==> src/rtl/mux_pipe_sel_pkg.sv <==
// Shared constants, FSM state encoding and the select-width helper for the
// registered N:1 selector.
package mux_pipe_sel_pkg;

  localparam int DEF_WIDTH  = 32;
  localparam int DEF_NUM_IN = 4;

  typedef enum logic [1:0] {
    ST_EMPTY = 2'd0,
    ST_BUSY  = 2'd1,
    ST_FULL  = 2'd2
  } state_e;

  // Smallest r with 2**r >= n; kept local so it is usable in parameter defaults.
  function automatic int clog2(input int n);
    int r;
    r = 0;
    for (int i = 0; i < 31; i++) begin
      if ((1 << i) < n) r = i + 1;
    end
    return r;
  endfunction

endpackage

==> src/rtl/mux_comb_n.sv <==
// Unregistered N:1 select with an out-of-range flag; an invalid select yields
// zero data so nothing stale leaks downstream.
module mux_comb_n
  import mux_pipe_sel_pkg::*;
#(
  parameter int WIDTH  = DEF_WIDTH,
  parameter int NUM_IN = DEF_NUM_IN,
  parameter int SEL_W  = clog2(NUM_IN)
) (
  input  logic [NUM_IN*WIDTH-1:0] in_data_i,
  input  logic [SEL_W-1:0]        sel_i,
  output logic [WIDTH-1:0]        sel_data_o,
  output logic                    sel_err_o
);

  always_comb begin
    sel_data_o = '0;
    sel_err_o  = 1'b1;
    for (int k = 0; k < NUM_IN; k++) begin
      if (sel_i == SEL_W'(k)) begin
        sel_data_o = in_data_i[k*WIDTH +: WIDTH];
        sel_err_o  = 1'b0;
      end
    end
  end

endmodule

==> src/rtl/mux_pipe_sel.sv <==
// Registered N:1 selector with valid/ready on both sides and a one-entry skid
// buffer so in_ready_o never depends combinationally on out_ready_i.
//
//   state    | meaning
//   ST_EMPTY | output register empty, skid empty
//   ST_BUSY  | output register holds a beat, skid empty
//   ST_FULL  | output register and skid both hold a beat, in_ready_o low
module mux_pipe_sel
  import mux_pipe_sel_pkg::*;
#(
  parameter int WIDTH  = DEF_WIDTH,
  parameter int NUM_IN = DEF_NUM_IN,
  parameter int SEL_W  = clog2(NUM_IN)
) (
  input  logic                    clk_i,
  input  logic                    rst_ni,
  input  logic [NUM_IN*WIDTH-1:0] in_data_i,
  input  logic [SEL_W-1:0]        in_sel_i,
  input  logic                    in_valid_i,
  output logic                    in_ready_o,
  output logic [WIDTH-1:0]        out_data_o,
  output logic [SEL_W-1:0]        out_sel_o,
  output logic                    out_err_o,
  output logic                    out_valid_o,
  input  logic                    out_ready_i
);

  state_e state_q, state_d;

  logic [WIDTH-1:0] out_data_q, skid_data_q;
  logic [SEL_W-1:0] out_sel_q, skid_sel_q;
  logic             out_err_q, skid_err_q;

  logic [WIDTH-1:0] sel_data;
  logic             sel_err;
  logic             in_fire, out_fire;
  logic             load_out, load_skid, out_from_skid;

  mux_comb_n #(
    .WIDTH (WIDTH),
    .NUM_IN(NUM_IN),
    .SEL_W (SEL_W)
  ) u_mux (
    .in_data_i (in_data_i),
    .sel_i     (in_sel_i),
    .sel_data_o(sel_data),
    .sel_err_o (sel_err)
  );

  assign in_ready_o  = (state_q != ST_FULL);
  assign out_valid_o = (state_q != ST_EMPTY);
  assign out_data_o  = out_data_q;
  assign out_sel_o   = out_sel_q;
  assign out_err_o   = out_err_q;

  assign in_fire  = in_valid_i & in_ready_o;
  assign out_fire = out_valid_o & out_ready_i;

  always_ff @(posedge clk_i or negedge rst_ni) begin
    if (!rst_ni) state_q <= ST_EMPTY;
    else         state_q <= state_d;
  end

  always_comb begin
    state_d       = state_q;
    load_out      = 1'b0;
    load_skid     = 1'b0;
    out_from_skid = 1'b0;
    case (state_q)
      ST_EMPTY: begin
        if (in_fire) begin
          load_out = 1'b1;
          state_d  = ST_BUSY;
        end
      end
      ST_BUSY: begin
        if (in_fire && out_fire) begin
          load_out = 1'b1;
        end else if (in_fire) begin
          load_skid = 1'b1;
          state_d   = ST_FULL;
        end else if (out_fire) begin
          state_d = ST_EMPTY;
        end
      end
      ST_FULL: begin
        if (out_fire) begin
          out_from_skid = 1'b1;
          state_d       = ST_BUSY;
        end
      end
      default: state_d = ST_EMPTY;
    endcase
  end

  always_ff @(posedge clk_i or negedge rst_ni) begin
    if (!rst_ni) begin
      out_data_q  <= '0;
      out_sel_q   <= '0;
      out_err_q   <= 1'b0;
      skid_data_q <= '0;
      skid_sel_q  <= '0;
      skid_err_q  <= 1'b0;
    end else begin
      if (load_out) begin
        out_data_q <= sel_data;
        out_sel_q  <= in_sel_i;
        out_err_q  <= sel_err;
      end else if (out_from_skid) begin
        out_data_q <= skid_data_q;
        out_sel_q  <= skid_sel_q;
        out_err_q  <= skid_err_q;
      end
      if (load_skid) begin
        skid_data_q <= sel_data;
        skid_sel_q  <= in_sel_i;
        skid_err_q  <= sel_err;
      end
    end
  end

endmodule

==> config.mk <==
export PLATFORM = asap7
export DESIGN_NAME = mux_pipe_sel
export DESIGN_NICKNAME = d
export VERILOG_FILES = /design/src/rtl/mux_pipe_sel_pkg.sv /design/src/rtl/mux_comb_n.sv /design/src/rtl/mux_pipe_sel.sv
export SDC_FILE = /design/constraint.sdc
export NUM_CORES = 1
export LEC_CHECK = 0
export BUFFER_PORTS_ARGS = -buffer_cell BUFx4_ASAP7_75t_R
export CORE_ASPECT_RATIO = 1.5
export CORE_MARGIN = 1
export CORE_UTILIZATION = 55
export CORNER = TC
export DETAILED_ROUTE_END_ITERATION = 7
export GPL_TIMING_DRIVEN = 1
export HOLD_SLACK_MARGIN = 8.0
export PLACE_DENSITY_LB_ADDON = 0.12
export SLEW_MARGIN = 20
export SYNTH_ARGS = -nofsm -noshare
export SYNTH_HDL_FRONTEND = slang
export SYNTH_SLANG_ARGS = --single-unit
==> constraint.sdc <==
# times in ps, capacitances in fF
create_clock -name clk_i -period 640 [get_ports clk_i]
set_clock_uncertainty 10 [all_clocks]
set_input_delay 32 -clock clk_i [delete_from_list [all_inputs] [get_ports clk_i]]
set_output_delay 32 -clock clk_i [all_outputs]
set_load 1 [all_outputs]
# == Yosys cells after proc, flatten, opt, wreduce, memory -nomap -nowiden ==
# Index checks and enable logic that the tools add are counted.
# word_totals
ff_bits,72
latchBits,0
mem_bits_rw,0
romBits,0
elab_cells,52
n_memories,0
# op_classes
add_sub_neg,0
multipliers,0
div,0
n_lt_le_gt_ge,0
n_eq_ne,10
shifts,0
muxes,27
n_bitwise,2
n_reduce_logical,6
# op_table
operator,count
$mux 32,6
$mux 2,7
$mux 1,12
$ne 2x2->1 const B,4
$eq 2x2->1 const B,3
$pmux 2 s3,1
$eq 2x1->1 const B,2
$logic_not 2->1,2
$reduce_and 4->1,1
$reduce_bool 2->1,2
$ne 3x3->1 const B,1
$and 1x1->1,2
$pmux 1 s2,1
$logic_and 1x1->1,1

# == Logic depth before layout (Yosys ltp) ==
# Gate-level depths: netlist of the first run.
# logic_depth
ltp_word,6
mapped_depth,6
mapped_depth_nobuf,4

# == Hierarchy ==
# A second synthesis of the first run with hierarchy kept.
# hier_totals
hier_cells,570
hier_area_um2,73.177
# by_module_without_submodules
mod,instances,cells_each,area_each_um2,seq_area_each_um2
mux_pipe_sel,1,323,49.630,27.294
mux_comb_n,1,247,23.547,0.000

# == Least setup slack after synthesis of the first run ==
# No wires, ideal clock.
# synth_path
path_type,register to register
from,register state_q[0]
to,register skid_data_q[18]
arrival_time_ps,230.9
setup_slack_ps,380.3
path_stages_with_launch,7
path_buffers,2
cell_sequence,DFFASRHQNx1 -> OR2x6 -> OR3x1 -> BUFx6f -> BUFx6f -> NAND2x1 -> OA21x2
# synth_via
elab_chain_len,5
# synth_rtl
item,line,rtl
start: declaration,mux_pipe_sel.sv:28,"state_e state_q, state_d;"
start signal: assignment,mux_pipe_sel.sv:61,else state_q <= state_d;
$ne 2x2->1 or $reduce_bool 2->1 (tied branches),"mux_pipe_sel.sv:50, mux_pipe_sel.sv:51",
$and 1x1->1 (on tied branches),"mux_pipe_sel.sv:56, mux_pipe_sel.sv:57",
$mux 1 or $logic_and 1x1->1 (tied branches),"mux_pipe_sel.sv:79, mux_pipe_sel.sv:77",
$mux 1,mux_pipe_sel.sv:77,if (in_fire && out_fire) begin
$mux 1 *,mux_pipe_sel.sv:69,case (state_q)
end signal: assignment,mux_pipe_sel.sv:115,skid_data_q <= sel_data;
end: declaration,mux_pipe_sel.sv:30,"logic [WIDTH-1:0] out_data_q, skid_data_q;"
# Mark *: on every way between the ends. The rest lies on a longest branch, timed or not.
# A chain may end at the register's enable or synchronous reset.

# == Worst setup path in the final report of the first run ==
# layout_path
from,register state_q[1]
to,register skid_data_q[0]
# The elaborated chain is that of the path after synthesis.

==> results of run 1 <==
## flip-flops by register name, indices dropped and copies added, names as in the netlist
register     count
state_q          2
out_err_o        1
out_data_o      32
skid_sel_q       2
out_sel_o        2
skid_data_q     32
## power by group through the flow
stage | sequential [mW] | combinational [mW] | clock (mW)
CTS | 0.220 | 0.221 | 0.0992
global route | 0.223 | 0.231 | 0.104
global placement | 0.223 | 0.215 | 0
detailed placement | 0.224 | 0.220 | 0
finish | 0.220 | 0.220 | 0.0988
floorplan | 0.217 | 0.151 | 0
## kinds of logic after synthesis
| logic type | after synthesis |
|---|---|
| buffers and inverters | 154 |
| other | 1 |
| AOI/OAI and AO/OA | 196 |
| and+or+nand+nor | 144 |
| DFF | 71 |
## synthesized netlist by cell type
cell | n | area, um^2
INVx1 | 106 | 4.64
DFFASRHQNx1 | 71 | 26.9
AO21x1 | 63 | 5.51
NAND2x1 | 49 | 4.29
OA211x2 | 41 | 4.78
BUFx2 | 38 | 2.77
NOR2x1 | 35 | 3.06
AND2x2 | 29 | 2.54
AND4x1 | 26 | 2.65
AOI21x1 | 26 | 3.03
OAI21x1 | 26 | 3.03
AO221x1 | 24 | 3.50
BUFx3 | 8 | 0.700
OAI22x1 | 8 | 1.17
OA21x2 | 6 | 0.612
OR3x1 | 3 | 0.262
BUFx6f | 2 | 0.292
AND3x1 | 1 | 0.0875
AO22x1 | 1 | 0.131
AO31x2 | 1 | 0.233
OR2x6 | 1 | 0.175
TIEHIx1 | 1 | 0.0437
## final cells by class
cell class | count | area, um^2
clock buffers | 13 | 1.71
clock inverters | 3 | 0.248
fillers | 685 | 33.1
inverters | 106 | 4.64
multi-input cells | 340 | 35.1
flip-flops and latches | 71 | 26.9
well taps | 102 | 2.97
tie cells | 71 | 3.11
repair buffers | 183 | 18.7
## cell usage in the layout (no fill, tap or decap), drive strengths merged, types with 3 or more instances in the layout
cell type	n
BUF	196
INV	109
DFFASRHQN	71
TIEHI	71
AO21	63
NAND2	49
OA211	41
NOR2	35
AND2	29
AOI21	26
AND4	26
OAI21	26
AO221	24
OAI22	8
OA21	6
OR3	3
## path summary, 6_finish.rpt
kind                                        startpoint                         end  slack [ps]
min in group clk_i                         in_sel_i[0]   skid_sel_q[0]$_DFFE_PN0P_          17
max in group asynchronous                       rst_ni       out_err_o$_DFFE_PN0P_         517
worst min register to register   out_err_o$_DFFE_PN0P_       out_err_o$_DFFE_PN0P_          49
worst max register to register  state_q[1]$_DFFE_PN0P_  skid_data_q[0]$_DFFE_PN0P_         266
worst max-delay path            state_q[1]$_DFFE_PN0P_  skid_data_q[0]$_DFFE_PN0P_         266
worst min-delay path                            rst_ni  out_data_o[21]$_DFFE_PN0P_          11
## through the flow
step / util, % / std cells
final: 73.9 / 889
after global routing: 73.9 / 889
after CTS: 73.9 / 889
after detailed placement: 72.0 / 868
after global placement: 71.6 / 864
after floorplan: - / 636
## routing by layer
layer  vias up  GRT usage [%]  wire [um]
M2        3047           22.2        482
M4          99           4.18        192
M1        2258              -          -
M5           0           4.30         94
M6           0              0          0
M7           -              0          0
M3         417           24.0        821
## worst max-delay path, stage by stage, from the launching register on
cell and delay [ps]:
DFFASRHQNx1 76, INVx1 93, OR3x1 93, BUFx6f 42
AND2x2 25, AOI21x1 12
## timing repair
| item | CTS | global route |
|---|---|---|
| endpoints found under the hold margin | 73 | 0 |
| hold buffers | 5 | 0 |
| setup buffers | 0 | 0 |
==> results.md, run 1 <==
- RSZ-0062 raised after global routing: no
- Routed wire length per instance: 1.79 um
- Die height: 15.9 um
- Syn Std Cell Area: 70.4 um^2
- Setup violations, final: 0
- GRT Overall Usage: 11.2%
- Place WS: 271 ps
- Simple-gate share of the synthesized area: 18.6%
- Worst R2R Path Depth: 5
- Number of inserted diodes: 0
- Status: completed
- Synth warn: 1
- First-pass GRT wire length: 2600 um
- Ratio of cells with drive above 1 in the final layout: 35.2%
- Final min period: 374 ps
- I/O pin total: 171
- Total number of vias: 5,821
- Switching Fraction: 32.4%
- Total clock sinks: 71
- Die area: 178 um^2
- Int Pwr: 0.364 mW
- Cell Area, Placed: 91.0 um^2
- Die Width: 11.2 um
- CP required: 672 ps
- Antenna Nets Post-Route: 0
- IO Port Bufs: 170
- Clock-pin transition on the worst setup and hold timing paths: 22 ps
- Synth-to-layout area growth: 32.6%
- Max FO, Critical Path: 30
- Setup TNS: 0 ps
- Worst relative slew slack: 24.6%
- Peak supply drop: 1730 uV
- Power per cell area: 5770 nW/um^2
- Count of unique library cells instantiated by Yosys: 22
- Remaining Overflow, GRT: 0
- Crit end category: register
- Fin Hold WS: 10.9 ps
- Post-DP HPWL: 1210 um
- DRC Markers: 0
- Largest net degree at the start of global routing: 87
- Vias in the first global route: 5,801
- Endpoints failing hold: 0
- TritonRoute pass-1 iters: 4
- Largest family of logic cells by synthesized area: compound AO/OA/AOI/OAI gates
- Synth Instances: 566
- CP startpoint kind: register
- Post-synthesis area per instance: 0.124 um^2
- Adder-Cell Fraction of Synth Area: 0%
- CTS tree: done
- FMAX: 2670 MHz
- Hold Crit Class: input pin to async pin
- Via/cell ratio: 6.55
- Final WS setup: 266 ps
- #FFs+latches synth: 71
- Max-cap violations: 0
- Initial Util: 55.7%
- Worst-Skew Late Latency: 62 ps
- Fin. max-slew vios: 0
- Core Region: 126 um^2
- Crit Path Class: register to register
- Post-cts resize count: 0
- Initial DRC count: 149
- Nets: 916
- Clk pwr share: 18.3%
- Compound-cell area share of the yosys netlist: 31.2%
- Arr. time, crit path: 407 ps
- Final worst-path cycle share: 58.5%
- Routability Congestion: 0.556
- Comb power frac: 40.8%
- Clock root buffer: BUFx4
- TritonCTS buffer count: 9
- Xor/xnor share of the synthesized area: 0%
- Fin area: 93.4 um^2
- Sequential cell area fraction in the yosys report: 38.2%
- Leakage: 66.9 nW
- Drt total wl: 1590 um
- CTS Buffer Depth: 2
- NetSw: 0.175 mW
- Rows: 51
- H-Tree Depth: 3
- Overall power: 0.539 mW
- Slew at the pin closest to its max-slew limit: 241 ps
- Reg power frac: 40.8%
Note: power is estimated with default switching activity, not from simulation.
==> run 2, diff against run 1 <==
- CORE_UTILIZATION: 55 -> 48
- clock period: 640 -> 310 ps (I/O delays scaled with it)
==> run 2 against run 1 <==
  * Design area grew 6.7%
  * Critical path depth is the same
  * Non-clock buffer count grew 83
  * Critical endpoint is now out_data_o[6]$_DFFE_PN0P_
  * Combinational power grew 120%
  * Core utilization shrank 4.4 points
  * Largest cell class unchanged
  * Maximum frequency grew 26%
  * Worst setup slack lost 250 ps
  * Via count grew 7.0%
  * Global-route usage shrank 0.41 points
==> results.md, run 2 (synthesis gave the netlist of run 1 again) <==
- Rows: 54
- Arr. time, crit path: 331 ps
- Drt total wl: 1740 um
- Slew at the pin closest to its max-slew limit: 177 ps
- IO Port Bufs: 170
- Crit end category: register
- Final min period: 297 ps
- Core Region: 143 um^2
- Cell Area, Placed: 92.5 um^2
- H-Tree Depth: 3
- Routed wire length per instance: 1.79 um
- GRT Overall Usage: 10.8%
- Via/cell ratio: 6.38
- Remaining Overflow, GRT: 0
- Total number of vias: 6,228
- Multi-input gate area: 35.1 um^2
- Nets: 999
- Final WS setup: 13.0 ps
- Largest net degree at the start of global routing: 72
- Clock root buffer: BUFx4
- Total clock sinks: 71
- Number of inserted diodes: 0
- Filler cells: 799
- Crit Path Class: register to register
- TritonRoute pass-1 iters: 4
- Max FO, Critical Path: 17
- DRC Markers: 0
- R2r setup slk: 13 ps
- Ratio of cells with drive above 1 in the final layout: 41.2%
- TritonCTS buffer count: 9
- First-pass GRT wire length: 2790 um
- Place WS: 20.0 ps
- Routability Congestion: 0.550
- Peak supply drop: 3900 uV
- I/O pin total: 171
- Initial DRC count: 107
- Worst R2R Path Depth: 5
- Reg-to-Reg Start: state_q[0]$_DFFE_PN0P_
- Commonest cells after routing, fill and taps aside: 179 x BUFx4, 106 x INVx1, 73 x BUFx2, 71 x DFFASRHQNx1, 71 x TIEHIx1
- CP required: 344 ps
- Register area: 26.9 um^2
- Reg-to-reg endpoint: out_data_o[6]$_DFFE_PN0P_
- Worst relative slew slack: 44.6%
- Final worst-path cycle share: 95.8%
- Worst-Skew Late Latency: 62 ps
- Synth-to-layout area growth: 41.4%
- Worst setup path end: out_data_o[6]$_DFFE_PN0P_
- Status: completed
- Die height: 16.8 um
- CP startpoint kind: register
- Setup TNS: 0 ps
- Vias in the first global route: 6,195
- CTS tree: done
- Post-DP HPWL: 1290 um
- Leakage: 72.7 nW
- Endpoints failing hold: 0
- Final Util: 69.5%
- Die Width: 11.9 um
- Hold Crit Class: input pin to register
- Antenna Nets Post-Route: 0
- Initial Util: 49.1%
- Worst Setup SP: state_q[0]$_DFFE_PN0P_
- Fin area: 99.6 um^2
- Most common cell after layout, fill and taps aside: BUFx4
- Fin. max-slew vios: 0
- Clock-pin transition on the worst setup and hold timing paths: 21 ps
- Power per cell area: 11,200 nW/um^2
- FMAX: 3370 MHz
- RSZ-0062 raised after global routing: no
- CTS Buffer Depth: 2
- Setup violations, final: 0
- Max-cap violations: 0
- Die area: 200 um^2
run 2: through the flow:
step | cells | hold slack, ps | power (mW)
floorplan | 636 | -15.7 | 0.758
global placement | 889 | 40.9 | 0.914
detailed placement | 889 | 40.6 | 0.923
CTS | 974 | 8.01 | 1.12
global route | 976 | 8.15 | 1.16
finish | 976 | 9.00 | 1.12
run 2: how the worst min path moves through the flow:
stage / start / end / slack, ps / depth (start not counted)
2_1_floorplan: rst_ni / out_data_o[0]$_DFFE_PN0P_ / -16 / 0
3_3_place_gp: out_ready_i / state_q[1]$_DFFE_PN0P_ / 41 / 2
3_5_place_dp: out_ready_i / state_q[1]$_DFFE_PN0P_ / 41 / 2
4_1_cts: in_data_i[107] / out_data_o[11]$_DFFE_PN0P_ / 8 / 5
5_1_grt: in_data_i[12] / out_data_o[12]$_DFFE_PN0P_ / 8 / 5
6_report: in_valid_i / state_q[0]$_DFFE_PN0P_ / 9 / 5
run 2: critical path: stages, from the launching register on:
cell and delay [ps]:
DFFASRHQNx1 79, BUFx3 44, OA211x2 54, AO31x2 46, OAI22x1 21, AO21x1 21
run 2: metal layers:
| metal | global-route usage, % | share of wire, % | routed length (um) | up-vias |
|---|---|---|---|---|
| M7 | 0 | 0 | 0 | - |
| M6 | 0 | 0 | 0 | 0 |
| M5 | 3.74 | 4.9 | 86 | 0 |
| M4 | 4.23 | 12 | 214 | 95 |
| M3 | 24.0 | 53 | 918 | 430 |
| M2 | 20.3 | 30 | 525 | 3281 |
| M1 | - | - | - | 2422 |
run 2: timing repair:
action,CTS,global route
hold buffers,71,2
hold endpoints to repair,126,3
setup buffers,0,0
run 2: where the power goes:
| part | switching, mW | internal [mW] | leakage [nW] |
|---|---|---|---|
| logic | 0.210 | 0.273 | 57.7 |
| clock network | 0.0859 | 0.0981 | 2.10 |
| registers | 0.0628 | 0.390 | 12.9 |
run 2: cell type report:
class / count / share of cell area [%]
multi-input cells: 340 / 35.2
tie cells: 71 / 3.12
repair buffers: 266 / 25.1
inverters: 106 / 4.66
well taps: 108 / 3.16
flip-flops and latches: 71 / 27.0
clock buffers: 14 / 1.70
==> run 3, diff against run 2 <==
- SYNTH_HIERARCHICAL: not set -> 1
- SYNTH_MINIMUM_KEEP_SIZE: not set -> 0
==> run 3 against run 2 <==
  * Area after synthesis up 3.9%
  * Highest routed layer unchanged
  * Global-route usage down 0.11 points
  * Maximum frequency up 2.7%
  * Flip-flop and latch count up 1
==> results.md, run 3 <==
- Status: completed
- TritonCTS buffer count: 9
- Arr. time, crit path: 324 ps
- First-pass GRT wire length: 2880 um
- Via/cell ratio: 6.48
- DRC Markers: 0
- Post-synth top cells: 136 x INVx1, 102 x NAND2x1, 72 x DFFASRHQNx1
- HP Start: in_data_i[72]
- Post-synthesis area per instance: 0.128 um^2
- Setup violations, final: 0
- Fin Hold WS: 11.4 ps
- Peak supply drop: 3920 uV
- Area leader, netlist: DFFASRHQNx1
- Synth-to-layout area growth: 31.7%
- Remaining Overflow, GRT: 0
- CTS tree: done
- GRT Overall Usage: 10.7%
- Clock-pin transition on the worst setup and hold timing paths: 22 ps
- Clock root buffer: BUFx4
- CP required: 345 ps
- Routability Congestion: 0.541
- Post-DP HPWL: 1360 um
- Ratio of cells with drive above 1 in the final layout: 43.0%
- Reg-to-Reg Start: state_q[0]$_DFFE_PN0P_
- Switching Fraction: 31.9%
- Total number of vias: 5,954
- Int Pwr: 0.776 mW
- #FFs+latches synth: 72
- Die Width: 12.1 um
- Final min period: 289 ps
- Max-cap violations: 0
- Fin area: 96.4 um^2
- Reg power frac: 40.2%
- Number of inserted diodes: 0
- Post-synth ARST share: 100%
- Worst relative slew slack: 53.0%
- Rows: 55
- R2r setup slk: 21 ps
- Die area: 207 um^2
- I/O pin total: 171
- Worst-Skew Late Latency: 62 ps
- Top-count cell post-synth: INVx1
- Syn Std Cell Area: 73.2 um^2
- Final worst-path cycle share: 93.3%
- Drt total wl: 1800 um
- Place WS: 29.2 ps
- CTS Buffer Depth: 2
- Max FO, Critical Path: 23
- Endpoints failing hold: 0
- Worst R2R Path Depth: 4
- Final WS setup: 20.8 ps
- Comb power frac: 41.9%
- Slew at the pin closest to its max-slew limit: 150 ps
- Most used DFF post-synth: DFFASRHQNx1
- Synth warn: 33
- Total clock sinks: 72
- Post-CTS setup buffers: 0
- Die height: 17.1 um
- Power per cell area: 11,800 nW/um^2
- Leakage: 68.9 nW
- Hold Crit Class: input pin to register
- Commonest cells after routing, fill and taps aside: 179 x BUFx4, 136 x INVx1, 102 x NAND2x1, 72 x DFFASRHQNx1, 72 x TIEHIx1
- Most common cell after layout, fill and taps aside: BUFx4
- Sequential cell area fraction in the yosys report: 37.3%
- Vias in the first global route: 5,689
- Reg-to-reg endpoint: out_data_o[16]$_DFFE_PN0P_
- Crit end category: register
- Fin. max-slew vios: 0
- TritonRoute pass-1 iters: 4
- Worst Hold Depth: 6
- IO Port Bufs: 170
- Routed wire length per instance: 1.96 um
- Largest net degree at the start of global routing: 73
- Core Region: 149 um^2
- Count of unique library cells instantiated by Yosys: 26
- Min-Delay Endpoint: out_data_o[8]$_DFFE_PN0P_
- Cell Area, Placed: 93.7 um^2
- FMAX: 3460 MHz
- Antenna Nets Post-Route: 0
- RSZ-0062 raised after global routing: no
- Setup TNS: 0 ps
- Initial DRC count: 209
- NetSw: 0.363 mW
- H-Tree Depth: 3
- Initial Util: 49.1%
- Cts hold-fix bufs: 9
- CP startpoint kind: register
- Clk pwr share: 18.0%
- Crit Path Class: register to register
- Dominant cells by area after synthesis: DFFASRHQNx1 37%, NAND2x1 12%, OA211x2 10%
- Synth Instances: 570
- Yosys top cell area share: 37.3%
- Nets: 938
-- run 3: cell count changes after synthesis, moves of 26 or more --
cell     change
NAND2x1     +53
AND3x1      +34
NOR2x1      -34
OA222x2     +34
NOR2x2      +32
INVx1       +30
AND2x2      -28
AO21x1      -28
AND4x1      -26
-- run 3: worst max path at each step --
stage / start / end / slack, ps / depth (start not counted)
6_report: state_q[0]$_DFFE_PN0P_ / out_data_o[16]$_DFFE_PN0P_ / 21 / 4
5_1_grt: state_q[0]$_DFFE_PN0P_ / out_data_o[15]$_DFFE_PN0P_ / 18 / 4
4_1_cts: state_q[0]$_DFFE_PN0P_ / out_data_o[23]$_DFFE_PN0P_ / 28 / 4
3_5_place_dp: state_q[0]$_DFFE_PN0P_ / out_data_o[13]$_DFFE_PN0P_ / 29 / 4
3_3_place_gp: state_q[0]$_DFFE_PN0P_ / out_data_o[18]$_DFFE_PN0P_ / 34 / 4
2_1_floorplan: state_q[0]$_DFFE_PN0P_ / out_data_o[22]$_DFFE_PN0P_ / 63 / 4
-- run 3: per-layer routing --
metal  wire length (um)  track usage [%]  vias to the layer above
M5                   81             3.68                        0
M2                  579             22.4                     3169
M7                    0                0                        -
M1                    -                -                     2272
M4                  206             3.79                       83
M3                  934             22.3                      430
M6                    0                0                        0
-- run 3: per-stage QoR --
stage                     total power, mW  std cells  utilization (%)
after global placement              0.931        894             62.8
final                                1.14        919             64.6
after detailed placement            0.939        894             62.8
after CTS                            1.14        919             64.6
after floorplan                     0.776        641                -
after global routing                 1.18        919             64.6
-- run 3: layout make-up --
class / instances / area [um^2]
Clock buffer: 15 / 1.90
Clock inverter: 1 / 0.0729
Tap cell: 110 / 3.21
Multi-Input combinational cell: 315 / 34.7
Timing Repair Buffer: 197 / 20.1
Tie cell: 73 / 3.19
Inverter: 136 / 5.95
Sequential cell: 72 / 27.3
Fill cell: 835 / 52.8
-- run 3: worst max-delay path: stages, from the launching register on --
cell and delay, ps:
DFFASRHQNx1 83, AND2x4 49, AO22x2 39, BUFx3 35, OA222x2 42
-- run 3: kinds of logic after synthesis --
family | after synthesis | synth area share (%)
buf+inv | 181 | 15.2
simple gates | 174 | 23.5
compound gates | 141 | 23.9
flops | 72 | 37.3
other cells | 2 | 0.120
-- run 3: power by group through the flow --
stage / Clock, mW / Sequential (mW) / Combinational, mW
finish: 0.205 / 0.458 / 0.477
global route: 0.216 / 0.463 / 0.501
CTS: 0.205 / 0.458 / 0.479
detailed placement: 0 / 0.465 / 0.474
global placement: 0 / 0.463 / 0.468
floorplan: 0 / 0.457 / 0.319
